===== config.mk =====
export PLATFORM = ihp-sg13g2
export DESIGN_NAME = vga_timing_gen
export DESIGN_NICKNAME = d
export VERILOG_FILES = /design/src/rtl/vga_timing_pkg.sv /design/src/rtl/vga_timing_gen_pixel_tick_div.sv /design/src/rtl/vga_timing_gen.sv
export SDC_FILE = /design/constraint.sdc
export NUM_CORES = 1
export LEC_CHECK = 0
export ABC_AREA = 1
export BUFFER_PORTS_ARGS = -buffer_cell sg13g2_buf_2
export CORE_ASPECT_RATIO = 0.8
export CORE_MARGIN = 20
export CORE_UTILIZATION = 50
export CTS_BUF_LIST = sg13g2_buf_4 sg13g2_buf_8 sg13g2_buf_16
export DETAILED_ROUTE_END_ITERATION = 10
export MAX_ROUTING_LAYER = Metal4
export PLACE_DENSITY = 0.78
export SYNTH_ARGS = -nofsm -noshare
export SYNTH_HDL_FRONTEND = slang
export SYNTH_SLANG_ARGS = --single-unit
export TNS_END_PERCENT = 50

===== constraint.sdc =====
create_clock -name clk -period 4.4 [get_ports clk]
set_input_delay 1.1 -clock clk [delete_from_list [all_inputs] [get_ports clk]]
set_output_delay 1.1 -clock clk [all_outputs]
set_load 0.01 [all_outputs]

===== src/rtl/vga_timing_pkg.sv =====
// Shared VGA timing constants and helpers for the raster generator.
package vga_timing_pkg;

  typedef struct packed {
    int unsigned active;
    int unsigned fp;
    int unsigned sync;
    int unsigned bp;
  } axisTimingT;

  typedef struct packed {
    axisTimingT h;
    axisTimingT v;
  } modeT;

  localparam modeT MODE640X480 = '{h: '{640, 16, 96, 48}, v: '{480, 10, 2, 33}};
  localparam modeT MODE800X600 = '{h: '{800, 40, 128, 88}, v: '{600, 1, 4, 23}};

  function automatic int clog2(input int n);
    int r;
    r = 0;
    for (int x = n - 1; x > 0; x = x >> 1) r++;
    return r;
  endfunction

  function automatic int axisTotal(input int active, input int fp, input int sync, input int bp);
    return active + fp + sync + bp;
  endfunction

  function automatic int syncStart(input int active, input int fp);
    return active + fp;
  endfunction

  // Exclusive end of the sync region.
  function automatic int syncEnd(input int active, input int fp, input int sync);
    return active + fp + sync;
  endfunction

endpackage


===== src/rtl/vga_timing_gen_pixel_tick_div.sv =====
// Clock-enable divider: pix_en is high in the cycle the phase counter sits at CLK_DIV-1.
module pixel_tick_div
  import vga_timing_pkg::*;
#(
  parameter int CLK_DIV = 4
)(
  input  logic clk,
  input  logic reset,
  input  logic en,
  output logic pix_en
);

  localparam int DW = (CLK_DIV > 1) ? clog2(CLK_DIV) : 1;
  localparam logic [DW-1:0] LAST = DW'(CLK_DIV - 1);

  logic [DW-1:0] div;

  always_ff @(posedge clk) begin
    if (reset)   div <= '0;
    else if (en) div <= (div == LAST) ? '0 : div + 1'b1;
  end

  // Gated combinationally so a freeze or reset suppresses the tick in the same cycle.
  assign pix_en = en & ~reset & (div == LAST);

endmodule


===== src/rtl/vga_timing_gen.sv =====
// VGA raster timing generator on the system clock with a pixel-rate clock enable.
module vga_timing_gen
  import vga_timing_pkg::*;
#(
  parameter int   CLK_DIV  = 4,
  parameter int   CW       = 12,
  parameter int   H_ACTIVE = int'(MODE640X480.h.active),
  parameter int   H_FP     = int'(MODE640X480.h.fp),
  parameter int   H_SYNC   = int'(MODE640X480.h.sync),
  parameter int   H_BP     = int'(MODE640X480.h.bp),
  parameter int   V_ACTIVE = int'(MODE640X480.v.active),
  parameter int   V_FP     = int'(MODE640X480.v.fp),
  parameter int   V_SYNC   = int'(MODE640X480.v.sync),
  parameter int   V_BP     = int'(MODE640X480.v.bp),
  parameter logic HS_POL   = 1'b0,
  parameter logic VS_POL   = 1'b0
)(
  input  logic          clk,
  input  logic          reset,
  input  logic          en,
  output logic          pix_en,
  output logic          hs,
  output logic          vs,
  output logic          de,
  output logic [CW-1:0] h_count,
  output logic [CW-1:0] v_count,
  output logic          line_start,
  output logic          frame_start
);

  localparam int H_TOTAL  = axisTotal(H_ACTIVE, H_FP, H_SYNC, H_BP);
  localparam int V_TOTAL  = axisTotal(V_ACTIVE, V_FP, V_SYNC, V_BP);
  localparam int HS_START = syncStart(H_ACTIVE, H_FP);
  localparam int HS_END   = syncEnd(H_ACTIVE, H_FP, H_SYNC);
  localparam int VS_START = syncStart(V_ACTIVE, V_FP);
  localparam int VS_END   = syncEnd(V_ACTIVE, V_FP, V_SYNC);
  localparam logic [CW-1:0] H_LAST = CW'(H_TOTAL - 1);
  localparam logic [CW-1:0] V_LAST = CW'(V_TOTAL - 1);

  if (CLK_DIV < 1 || H_SYNC == 0 || V_SYNC == 0 ||
      longint'(H_TOTAL) > (longint'(1) << CW) ||
      longint'(V_TOTAL) > (longint'(1) << CW)) begin : gCfgCheck
    $error("vga_timing_gen: invalid timing configuration");
  end

  function automatic logic inRange(input logic [CW-1:0] c, input int lo, input int hi);
    return (int'(c) >= lo) && (int'(c) < hi);
  endfunction

  logic          tick;
  logic [CW-1:0] hNext, vNext;
  logic          lineStartQ, frameStartQ;

  pixel_tick_div #(.CLK_DIV(CLK_DIV)) uTickDiv (
    .clk    (clk),
    .reset  (reset),
    .en     (en),
    .pix_en (tick)
  );

  always_comb begin
    hNext = h_count + 1'b1;
    vNext = v_count;
    if (h_count == H_LAST) begin
      hNext = '0;
      vNext = (v_count == V_LAST) ? '0 : v_count + 1'b1;
    end
  end

  // Everything decodes from the next-state counts so sync, de and pulses line up with the coordinates.
  always_ff @(posedge clk) begin
    if (reset) begin
      h_count     <= H_LAST;
      v_count     <= V_LAST;
      hs          <= ~HS_POL;
      vs          <= ~VS_POL;
      de          <= 1'b0;
      lineStartQ  <= 1'b0;
      frameStartQ <= 1'b0;
    end else if (tick) begin
      h_count     <= hNext;
      v_count     <= vNext;
      hs          <= inRange(hNext, HS_START, HS_END) ? HS_POL : ~HS_POL;
      vs          <= inRange(vNext, VS_START, VS_END) ? VS_POL : ~VS_POL;
      de          <= (int'(hNext) < H_ACTIVE) && (int'(vNext) < V_ACTIVE);
      lineStartQ  <= (hNext == '0);
      frameStartQ <= (hNext == '0) && (vNext == '0);
    end else begin
      lineStartQ  <= 1'b0;
      frameStartQ <= 1'b0;
    end
  end

  assign pix_en      = tick;
  assign line_start  = lineStartQ & en;
  assign frame_start = frameStartQ & en;

endmodule


==> results of run 1 <==
## registers in the layout (all words and copies together) (netlist names)
register and count:
lineStartQ 1, h_count 12, vs 1, hs 1, de 1, v_count 12
uTickDiv.div 2, frameStartQ 1
## layout make-up
class / instances / area, um2
clock inverters: 1 / 5.44
multi-input cells: 160 / 1440
repair buffers: 39 / 341
fillers: 353 / 2200
inverters: 39 / 212
tie cells: 31 / 225
clock buffers: 9 / 131
flip-flops and latches: 31 / 1520
## cells by family after synthesis
| logic type | Yosys count | share of synthesized area (%) |
|---|---|---|
| other cells | 1 | 0.227 |
| simple gates | 111 | 29.1 |
| xor+xnor | 10 | 4.53 |
| buf+inv | 42 | 7.31 |
| flops | 31 | 47.4 |
| compound gates | 39 | 11.4 |
## per-stage QoR
step                      total power, mW  cell area (um2)  utilization, %
final                               0.623             3880            63.8
after global routing                0.648             3880            63.8
after CTS                           0.624             3880            63.8
after detailed placement            0.483             3740            61.6
after global placement              0.480             3740            61.6
after floorplan                     0.457             3420               -
## cell usage in the layout (no fill, tap or decap), drive strengths merged
cell,netlist,routed
nor3,7,7
nand2b,2,2
and3,2,2
a21oi,11,11
dfrbpq,31,31
inv,39,40
nor2,27,27
nand4,3,3
xnor2,10,10
nand3b,1,1
o21ai,21,21
tiehi,1,31
buf,3,48
nor2b,3,3
nor4,3,3
a22oi,7,7
nand3,12,12
nand2,51,51
## worst reg2reg max path: stages (launching register included)
cell,delay [ns]
dfrbpq_1,0.24
nand2_2,0.08
nor3_2,0.16
nand4_1,0.33
nor3_2,0.26
nand3_1,0.20
xnor2_1,0.16
nor2_2,0.09
nand2_2,0.06
nand2b_1,0.09
nand2_1,0.03
## path summary, 6_finish.rpt
kind	from	endpoint	cells after the start
setup reg to reg	h_count[0]	de	10
hold reg to reg	de	de	2
hold / removal	de	de	2
setup / recovery	en	pix_en	6
## power groups by stage
stage	registers [mW]	logic (mW)	clock network, mW
4_1_cts	0.382	0.0973	0.145
5_1_grt	0.382	0.109	0.157
2_1_floorplan	0.386	0.0715	0
3_3_place_gp	0.385	0.0947	0
6_report	0.382	0.0985	0.143
3_5_place_dp	0.386	0.0969	0
## per-layer routing
layer | GRT usage (%) | vias to the layer above | wire, um
Metal1 | - | 900 | -
Metal2 | 15.7 | 704 | 3280
Metal3 | 9.93 | 30 | 2740
Metal4 | 0.196 | 0 | 144
Metal5 | - | - | 0
==> results.md, run 1 <==
- Tmin final: 2.67 ns
- Clk Latency, worst-skew pair: roughly 0.23 ns
- Max_slew headroom: 87.8%
- Critical path's slowest cell: buf_2
- Largest cells by area after synthesis: dfrbpq_1 47%, nand2_1 11%, inv_1 6.6%
- Post-route DRC: 0
- CTS max path bufs: 2
- # clock sinks: 31
- # hold bufs at CTS: 0
- Least-Margin Pin Slew: slightly above 0.3 ns
- Vias in the first global route: 1693
- Final WL: a little over 6 mm
- Cell Chain, Critical Path: buf_2, nand2_1, nor2_1, inv_1, nor2_2, buf_2
- Clk pin slew, worst setup/hold paths: around 0.030 ns
- Min-Delay Path Class: register to register
- Top cell type's share of synthesized area: 47.4%
- Seq cells post-synth: 31
- Grt ovf: 0
- Layout Skew: around 0.0046 ns
- Yosys top cell by area: dfrbpq_1
- Die ar.: around 14000 um2
- Endpoints failing setup: 0
- CTS tree: built
- Setup TNS Final: 0 ns
- Buf+Inv Stages, Crit Path: 3
- Int Power: about 0.49 mW
- Critical path startpoint category: primary input
- Worst path required time: ~3.3 ns
- Largest net degree at the start of global routing: 9
- Post-place setup slack: between 1.5 and 2 ns
- Worst IR Drop VDD: between 0.0009 and 0.001 V
- Cell Pwr Density: 161 nW/um2
- Number of cell rows: 18
- Tapcells: 0
- CP Class: primary input to output port
- Initial antenna violation count: 0
- Sw Ratio: 22.0%
- Fin. max-slew vios: 0
- Die Width: 129 um
- # diodes: 0
- DR WL/cell: 19.9 um
- PnR worst setup slack: roughly 1.7 ns
- CTS buffer count: 9
- Fmax: between 300 and 400 MHz
- Syn Inst Count: 234
- Syn. warnings: 1
- GRT Util Overall: between 8 and 9%
- # resized after CTS: 0
- Final worst-path cycle share: between 60% and 70%
- Post-CTS setup buffer count: 0
- Outcome: finished, final reports clean
- Starting Density: 52.7%
- DP HPWL: a little under 5 mm
- Top delay family on crit path: buffers and inverters
- Nets: 314
- Max incr delay on CP: 0.10 ns
- Max-fanout violation count: 0
- DR vias: about 1600
- Chip height: between 100 and 150 um
- Non-filler cells, final: 310
- Placed cells: 300
- DR vias/cell: between 5 and 6
- Root buffer cell: buf_4
- CORE AREA: between 6000 and 7000 um2
- Routability cong.: approximately 0.59
- NetSw: ~0.14 mW
- Fraction of layout cells with a size suffix above 1: 16.1%
- Worst hold slack: a little under 0.3 ns
- Pre-antenna DRT Iters: 4
- Final Hold Fails: 0
- Syn avg cell area: around 14 um2
- Reg2Reg Setup Slack: 2.59 ns
- Comb pwr share: 15.8%
- IO Pins: 33
- Max-Cap Viols: 0
- Post-route antenna net violation count: 0
- Clk network pwr share: between 20 and 25%
- Crit. End Element: output port
- Most frequent cells after synthesis: 49 x nand2_1, 39 x inv_1, 31 x dfrbpq_1
- 1st-iter DRT viols: 86
- Most common cell in the synthesized netlist: nand2_1
- CP arrival: ~1.6 ns
- Synthesis-to-layout area growth: 21.0%
- Crit-path max FO: 4
- Pleak: 150 nW
- First-pass GRT wire length: approximately 9.9 mm
- Seq/Total Area, Yosys: 47.4%
- RSZ-0062 raised after global routing: no
- Reg power frac: ~61%
- Synth cell types: 21
- Port Buf Inserts: 32
- H-tree depth: 3
- Syn Std Cell Area: ~3200 um2
- Crit path top cell by count: buf_2
- Post-synth top flop: dfrbpq_1
Note: power is estimated with default switching activity, not from simulation.
==> run 2: changes to the inputs <==
==> constraint.sdc (replaced) <==
create_clock -name clk -period 2.75 [get_ports clk]
set_input_delay 0.6875 -clock clk [delete_from_list [all_inputs] [get_ports clk]]
set_output_delay 0.6875 -clock clk [all_outputs]
set_load 0.01 [all_outputs]
==> results.md, run 2 (synthesized netlist as in run 1, its figures left out) <==
- Outcome: finished, final reports clean
- Layout Skew: 0.00310 ns (-0.00147 ns)
- Vias in the first global route: 1708 (+0.89%)
- CP Class: primary input to output port
- Starting Density: 52.7% (unchanged)
- Routability cong.: 0.594 (+0.15%)
- Largest net degree at the start of global routing: 9 (unchanged)
- DR WL/cell: 19.9 um (+0.32%)
- Cell Pwr Density: 257 nW/um2 (+60%)
- Sw Ratio: 21.9% (-0.17 points)
- Tmin final: between 1.5 and 2 ns
- Post-place setup slack: 0.882 ns (-0.833 ns)
- CORE AREA: 6070 um2 (unchanged)
- NetSw: 0.218 mW (+58%)
- # clock sinks: 31 (unchanged)
- Final Cell Area: 3880 um2 (unchanged)
- Worst IR Drop VDD: 0.00162 V (+73%)
- DP HPWL: 4.88 mm (-1.1%)
- Commonest non-fill, non-tap cell in the layout: nand2_1
- Reg power frac: 61.4% (about the same)
- Top delay family on crit path: simple AND/OR/NAND/NOR gates
- Fmax: 545 MHz
- Tapcells: 0 (unchanged)
- Buf+Inv Stages, Crit Path: 3 (unchanged)
- Nets: 314 (unchanged)
- Grt ovf: 0 (unchanged)
- PnR worst setup slack: 0.916 ns (-0.811 ns)
- DR WL Metal4: 151 um (+4.9%)
- # hold bufs at CTS: 0 (unchanged)
- Worst path required time: 2.06 ns (-1.24 ns)
- Initial antenna violation count: 0 (unchanged)
- IO Pins: 33 (unchanged)
- Final worst-path cycle share: between 60% and 70%
- Chip height: 112 um (unchanged)
- Number of cell rows: 18 (unchanged)
- Crit path top cell by count: buf_2
- H-tree depth: 3 (unchanged)
- Root buffer cell: buf_4
- Metal3 routed WL: 2.87 mm (+4.9%)
- Min-Delay Path Class: register to register
- Final WL: 6.18 mm (+0.32%)
- Cell Chain, Critical Path: buf_2, nand2_1, nor2_1, inv_1, nor2_2, buf_2
- # diodes: 0 (unchanged)
- RSZ-0062 raised after global routing: no
- Comb pwr share: 15.7% (about the same)
- Final Util: 63.8% (unchanged)
- Post-route antenna net violation count: 0 (unchanged)
- Max-fanout violation count: 0 (unchanged)
- Synthesis-to-layout area growth: 21.0% (unchanged)
- GRT Util Overall: 8.82% (+0.099 points)
- Least-Margin Pin Slew: 0.273 ns (-0.0334 ns)
- Pleak: 151 nW (+0.26%)
- Placed cell areas: 3740 um2 (unchanged)
- CTS max path bufs: 2 (unchanged)
- Clk Latency, worst-skew pair: 0.22 ns (about the same)
- Fraction of layout cells with a size suffix above 1: 16.1% (unchanged)
- Setup TNS Final: 0 ns (unchanged)
- # resized after CTS: 0 (unchanged)
- Max_slew headroom: 89.1% (+1.3 points)
- CTS tree: built
- CTS buffer count: 9 (unchanged)
- Clk pin slew, worst setup/hold paths: 0.04 ns (about the same)
- Highest metal used: Metal4
- Most frequent cells in the layout: 49 x nand2_1, 40 x inv_1, 32 x buf_2
- Crit. End Element: output port
- Die ar.: 14400 um2 (unchanged)
- Die Width: 129 um (unchanged)
- Max-Cap Viols: 0 (unchanged)
- Int Power: 0.777 mW (+60%)
- Fin. max-slew vios: 0 (unchanged)
- Post-CTS setup buffer count: 0 (unchanged)
- Pre-antenna DRT Iters: 4 (unchanged)
- CP arrival: 1.15 ns (-0.42 ns)
- DR vias: 1629 (-0.31%)
- Critical path's slowest cell: nor2_1
- Crit-path max FO: 4 (unchanged)
- Biggest regs: h_count (12), v_count (12), uTickDiv.div (2)
- Routed Metal2 length: 3.16 mm (-3.7%)
- Port Buf Inserts: 32 (unchanged)
- First-pass GRT wire length: 10.0 mm (+1.5%)
- Max incr delay on CP: 0.09 ns (about the same)
- Post-route DRC: 0 (unchanged)
- 1st-iter DRT viols: 79 (-8.1%)
- DR vias/cell: 5.25 (-0.31%)
- Clk network pwr share: 22.9% (about the same)
- Endpoints failing setup: 0 (unchanged)
- Critical path startpoint category: primary input
- Final Hold Fails: 0 (unchanged)
run 2: cell counts in the layout (fill, tap and decap cells not counted):
No cell type changed its count.
run 2: power groups by stage:
| stage | clock network (mW) | logic, mW | registers, mW |
|---|---|---|---|
| floorplan | 0 | 0.114 | 0.617 |
| global placement | 0 | 0.154 | 0.617 |
| detailed placement | 0 | 0.155 | 0.617 |
| CTS | 0.236 | 0.156 | 0.611 |
| global route | 0.255 | 0.179 | 0.612 |
| finish | 0.227 | 0.157 | 0.611 |
run 2: worst min-delay path, stage by stage, from the launching register on:
cell and delay [ns]:
dfrbpq_1 0.18, nand2_1 0.04, nand2_1 0.04
run 2: final timing paths:
kind | start | to | slack (ns) | cells past startpoint
max reg2reg | h_count[0] | vs | 0.99 | 11
min | de | de | 0.29 | 2
max | en | pix_en | 0.92 | 6
min reg2reg | de | de | 0.29 | 2
run 2: area by class of cell:
cell class                      count  area, um2
Clock buffer                        9        131
Inverter                           39        212
Fill cell                         341       2200
Sequential cell                    31       1520
Clock inverter                      1       5.44
Tie cell                           31        225
Timing Repair Buffer               39        341
Multi-Input combinational cell    160       1440
run 2: through the flow:
| stage | hold slack, ns | power, mW | std cells |
|---|---|---|---|
| final | 0.291 | 0.995 | 310 |
| after global routing | 0.321 | 1.05 | 310 |
| after CTS | 0.296 | 1.00 | 310 |
| after detailed placement | 0.285 | 0.772 | 300 |
| after global placement | 0.285 | 0.772 | 300 |
| after floorplan | 0.270 | 0.732 | 264 |
run 2: per-layer routing:
metal	vias up	GRT usage, %
Metal4	0	0
Metal5	-	-
Metal2	701	14.9
Metal1	893	-
Metal3	35	11.0
==> run 3: changes to the inputs <==
==> constraint.sdc (replaced) <==
create_clock -name clk -period 1.7 [get_ports clk]
set_input_delay 0.425 -clock clk [delete_from_list [all_inputs] [get_ports clk]]
set_output_delay 0.425 -clock clk [all_outputs]
set_load 0.01 [all_outputs]
==> results.md, run 3 (synthesized netlist as in run 1, its figures left out) <==
- Fin. max-slew vios: 0 (unchanged)
- Final WL: 6.75 mm (+9.2%)
- DR WL/cell: 20.8 um (+4.5%)
- Fmax: approximately 600 MHz
- Max-fanout violation count: 0 (unchanged)
- Port Buf Inserts: 32 (unchanged)
- Biggest regs: h_count (12), v_count (12), uTickDiv.div (2)
- Tmin final: 1.68 ns
- Post-route DRC: 0 (unchanged)
- Tapcells: 0 (unchanged)
- IO Pins: 33 (unchanged)
- DP HPWL: 5.08 mm (+4.1%)
- Clk Latency, worst-skew pair: 0.22 ns (about the same)
- Post-route antenna net violation count: 0 (unchanged)
- CP Class: register to register
- 1st-iter DRT viols: 134 (+70%)
- Cell Pwr Density: 413 nW/um2 (+61%)
- Setup crit end: de
- R2R cell count: 13 (+2)
- DR vias: 1756 (+7.8%)
- CTS max path bufs: 2 (unchanged)
- Die Width: 129 um (unchanged)
- Metal3 routed WL: 2.90 mm (+1.1%)
- CTS buffer count: 9 (unchanged)
- Largest net degree at the start of global routing: 9 (unchanged)
- Reg2Reg Setup Slack: 0.02 ns (-0.97 ns)
- DR vias/cell: 5.42 (+3.1%)
- Most frequent cells in the layout: 46 x nand2_1, 38 x inv_1, 34 x buf_2
- Synthesis-to-layout area growth: 25.6%
- Crit-path max FO: 5 (+1)
- Nets: 328 (+4.5%)
- Worst path required time: 1.80 ns (-0.26 ns)
- First-pass GRT wire length: 10.1 mm (+0.72%)
- R2R Path End: de
- Hold path depth: 1 (-1)
- Routed Metal2 length: 3.59 mm (+14%)
- Initial antenna violation count: 0 (unchanged)
- Max_slew headroom: 90.7% (+1.5 points)
- # clock sinks: 31 (unchanged)
- CORE AREA: 6070 um2 (unchanged)
- Post-place setup slack: 0.0627 ns (-0.819 ns)
- Endpoints failing setup: 0 (unchanged)
- H-tree depth: 3 (unchanged)
- GRT Util Overall: 8.99% (+0.17 points)
- Die ar.: 14400 um2 (unchanged)
- Vias in the first global route: 1677 (-1.8%)
- Commonest non-fill, non-tap cell in the layout: nand2_1
- CTS tree: built
- RSZ-0062 raised after global routing: yes
- Layout Skew: 0.00539 ns (+0.00229 ns)
- Worst IR Drop VDD: 0.00468 V (+190%)
- # diodes: 0 (unchanged)
- PnR worst setup slack: 0.0230 ns (-0.893 ns)
- Launch point of the worst path: h_count[1]
- Starting Density: 52.7% (unchanged)
- Final Hold Fails: 0 (unchanged)
- Power Total: 1.66 mW (+67%)
- # hold bufs at CTS: 0 (unchanged)
- Critical path startpoint category: register
- Outcome: finished, final reports clean
- Pleak: 144 nW (-4.5%)
- Least-Margin Pin Slew: 0.234 ns (-0.0383 ns)
- Worst r2r src: h_count[1]
- Final worst-path cycle share: a little over nine tenths
- Grt ovf: 0 (unchanged)
- Pre-antenna DRT Iters: 4 (unchanged)
- Number of cell rows: 18 (unchanged)
- Crit. End Element: register
- Max-Cap Viols: 0 (unchanged)
- Routability cong.: 0.595 (+0.20%)
- Root buffer cell: buf_4
- Setup TNS Final: 0 ns (unchanged)
- Worst hold slack: 0.297 ns (+0.00613 ns)
- Clk pin slew, worst setup/hold paths: 0.04 ns (about the same)
- CP arrival: 1.78 ns (+0.63 ns)
- DR WL Metal4: 257 um (+70%)
- Final Util: 66.2% (+2.4 points)
- Fraction of layout cells with a size suffix above 1: 20.7% (+4.5 points)
- Min-Delay Path Class: register to register
- Chip height: 112 um (unchanged)
-- run 3: routing by layer --
layer | global-route usage, % | share of wire (%) | vias to the layer above
Metal1 | - | - | 928
Metal2 | 16.0 | 53 | 768
Metal3 | 10.4 | 43 | 60
Metal4 | 0.196 | 3.8 | 0
Metal5 | - | 0 | -
-- run 3: worst max-delay path, cell delays in order, from the launching register on --
cell,delay [ns]
dfrbpq_2,0.20
nand2_2,0.06
nor3_2,0.15
buf_2,0.12
nand4_1,0.16
nor3_2,0.22
nand3_1,0.16
buf_2,0.12
nand2_2,0.03
nor2_2,0.05
nor2_2,0.07
nand2_2,0.07
nand2b_1,0.08
nand2_1,0.04
-- run 3: layout make-up --
type / instances / area (um2)
repair buffers: 53 / 446
inverters: 39 / 216
tie cells: 31 / 225
clock buffers: 9 / 131
multi-input cells: 160 / 1470
clock inverters: 1 / 5.44
flip-flops and latches: 31 / 1530
fillers: 340 / 2050
-- run 3: how the worst min path moves through the flow --
stage                          startpoint  slack, ns               to
final                          h_count[3]       0.30       h_count[3]
after CTS                 uTickDiv.div[1]       0.30  uTickDiv.div[1]
after detailed placement  uTickDiv.div[1]       0.29  uTickDiv.div[1]
after global placement    uTickDiv.div[1]       0.28  uTickDiv.div[1]
after global routing           h_count[3]       0.32       h_count[3]
after floorplan           uTickDiv.div[1]       0.27  uTickDiv.div[1]
-- run 3: power by group --
group / switching [mW] / internal [mW] / total [mW]
logic: 0.193 / 0.114 / 0.307
clock network: 0.173 / 0.195 / 0.368
registers: 0.00937 / 0.977 / 0.986
total: 0.375 / 1.29 / 1.66
-- run 3: stage by stage --
stage,cells,area (um2)
floorplan,264,3420
global placement,304,3770
detailed placement,304,3770
CTS,314,3900
global route,324,4020
finish,324,4020
-- run 3: repair_timing --
item	in CTS	in global routing
resized for setup	0	17
setup endpoints to repair	0	7
hold endpoints to repair	0	0
setup buffers	0	10
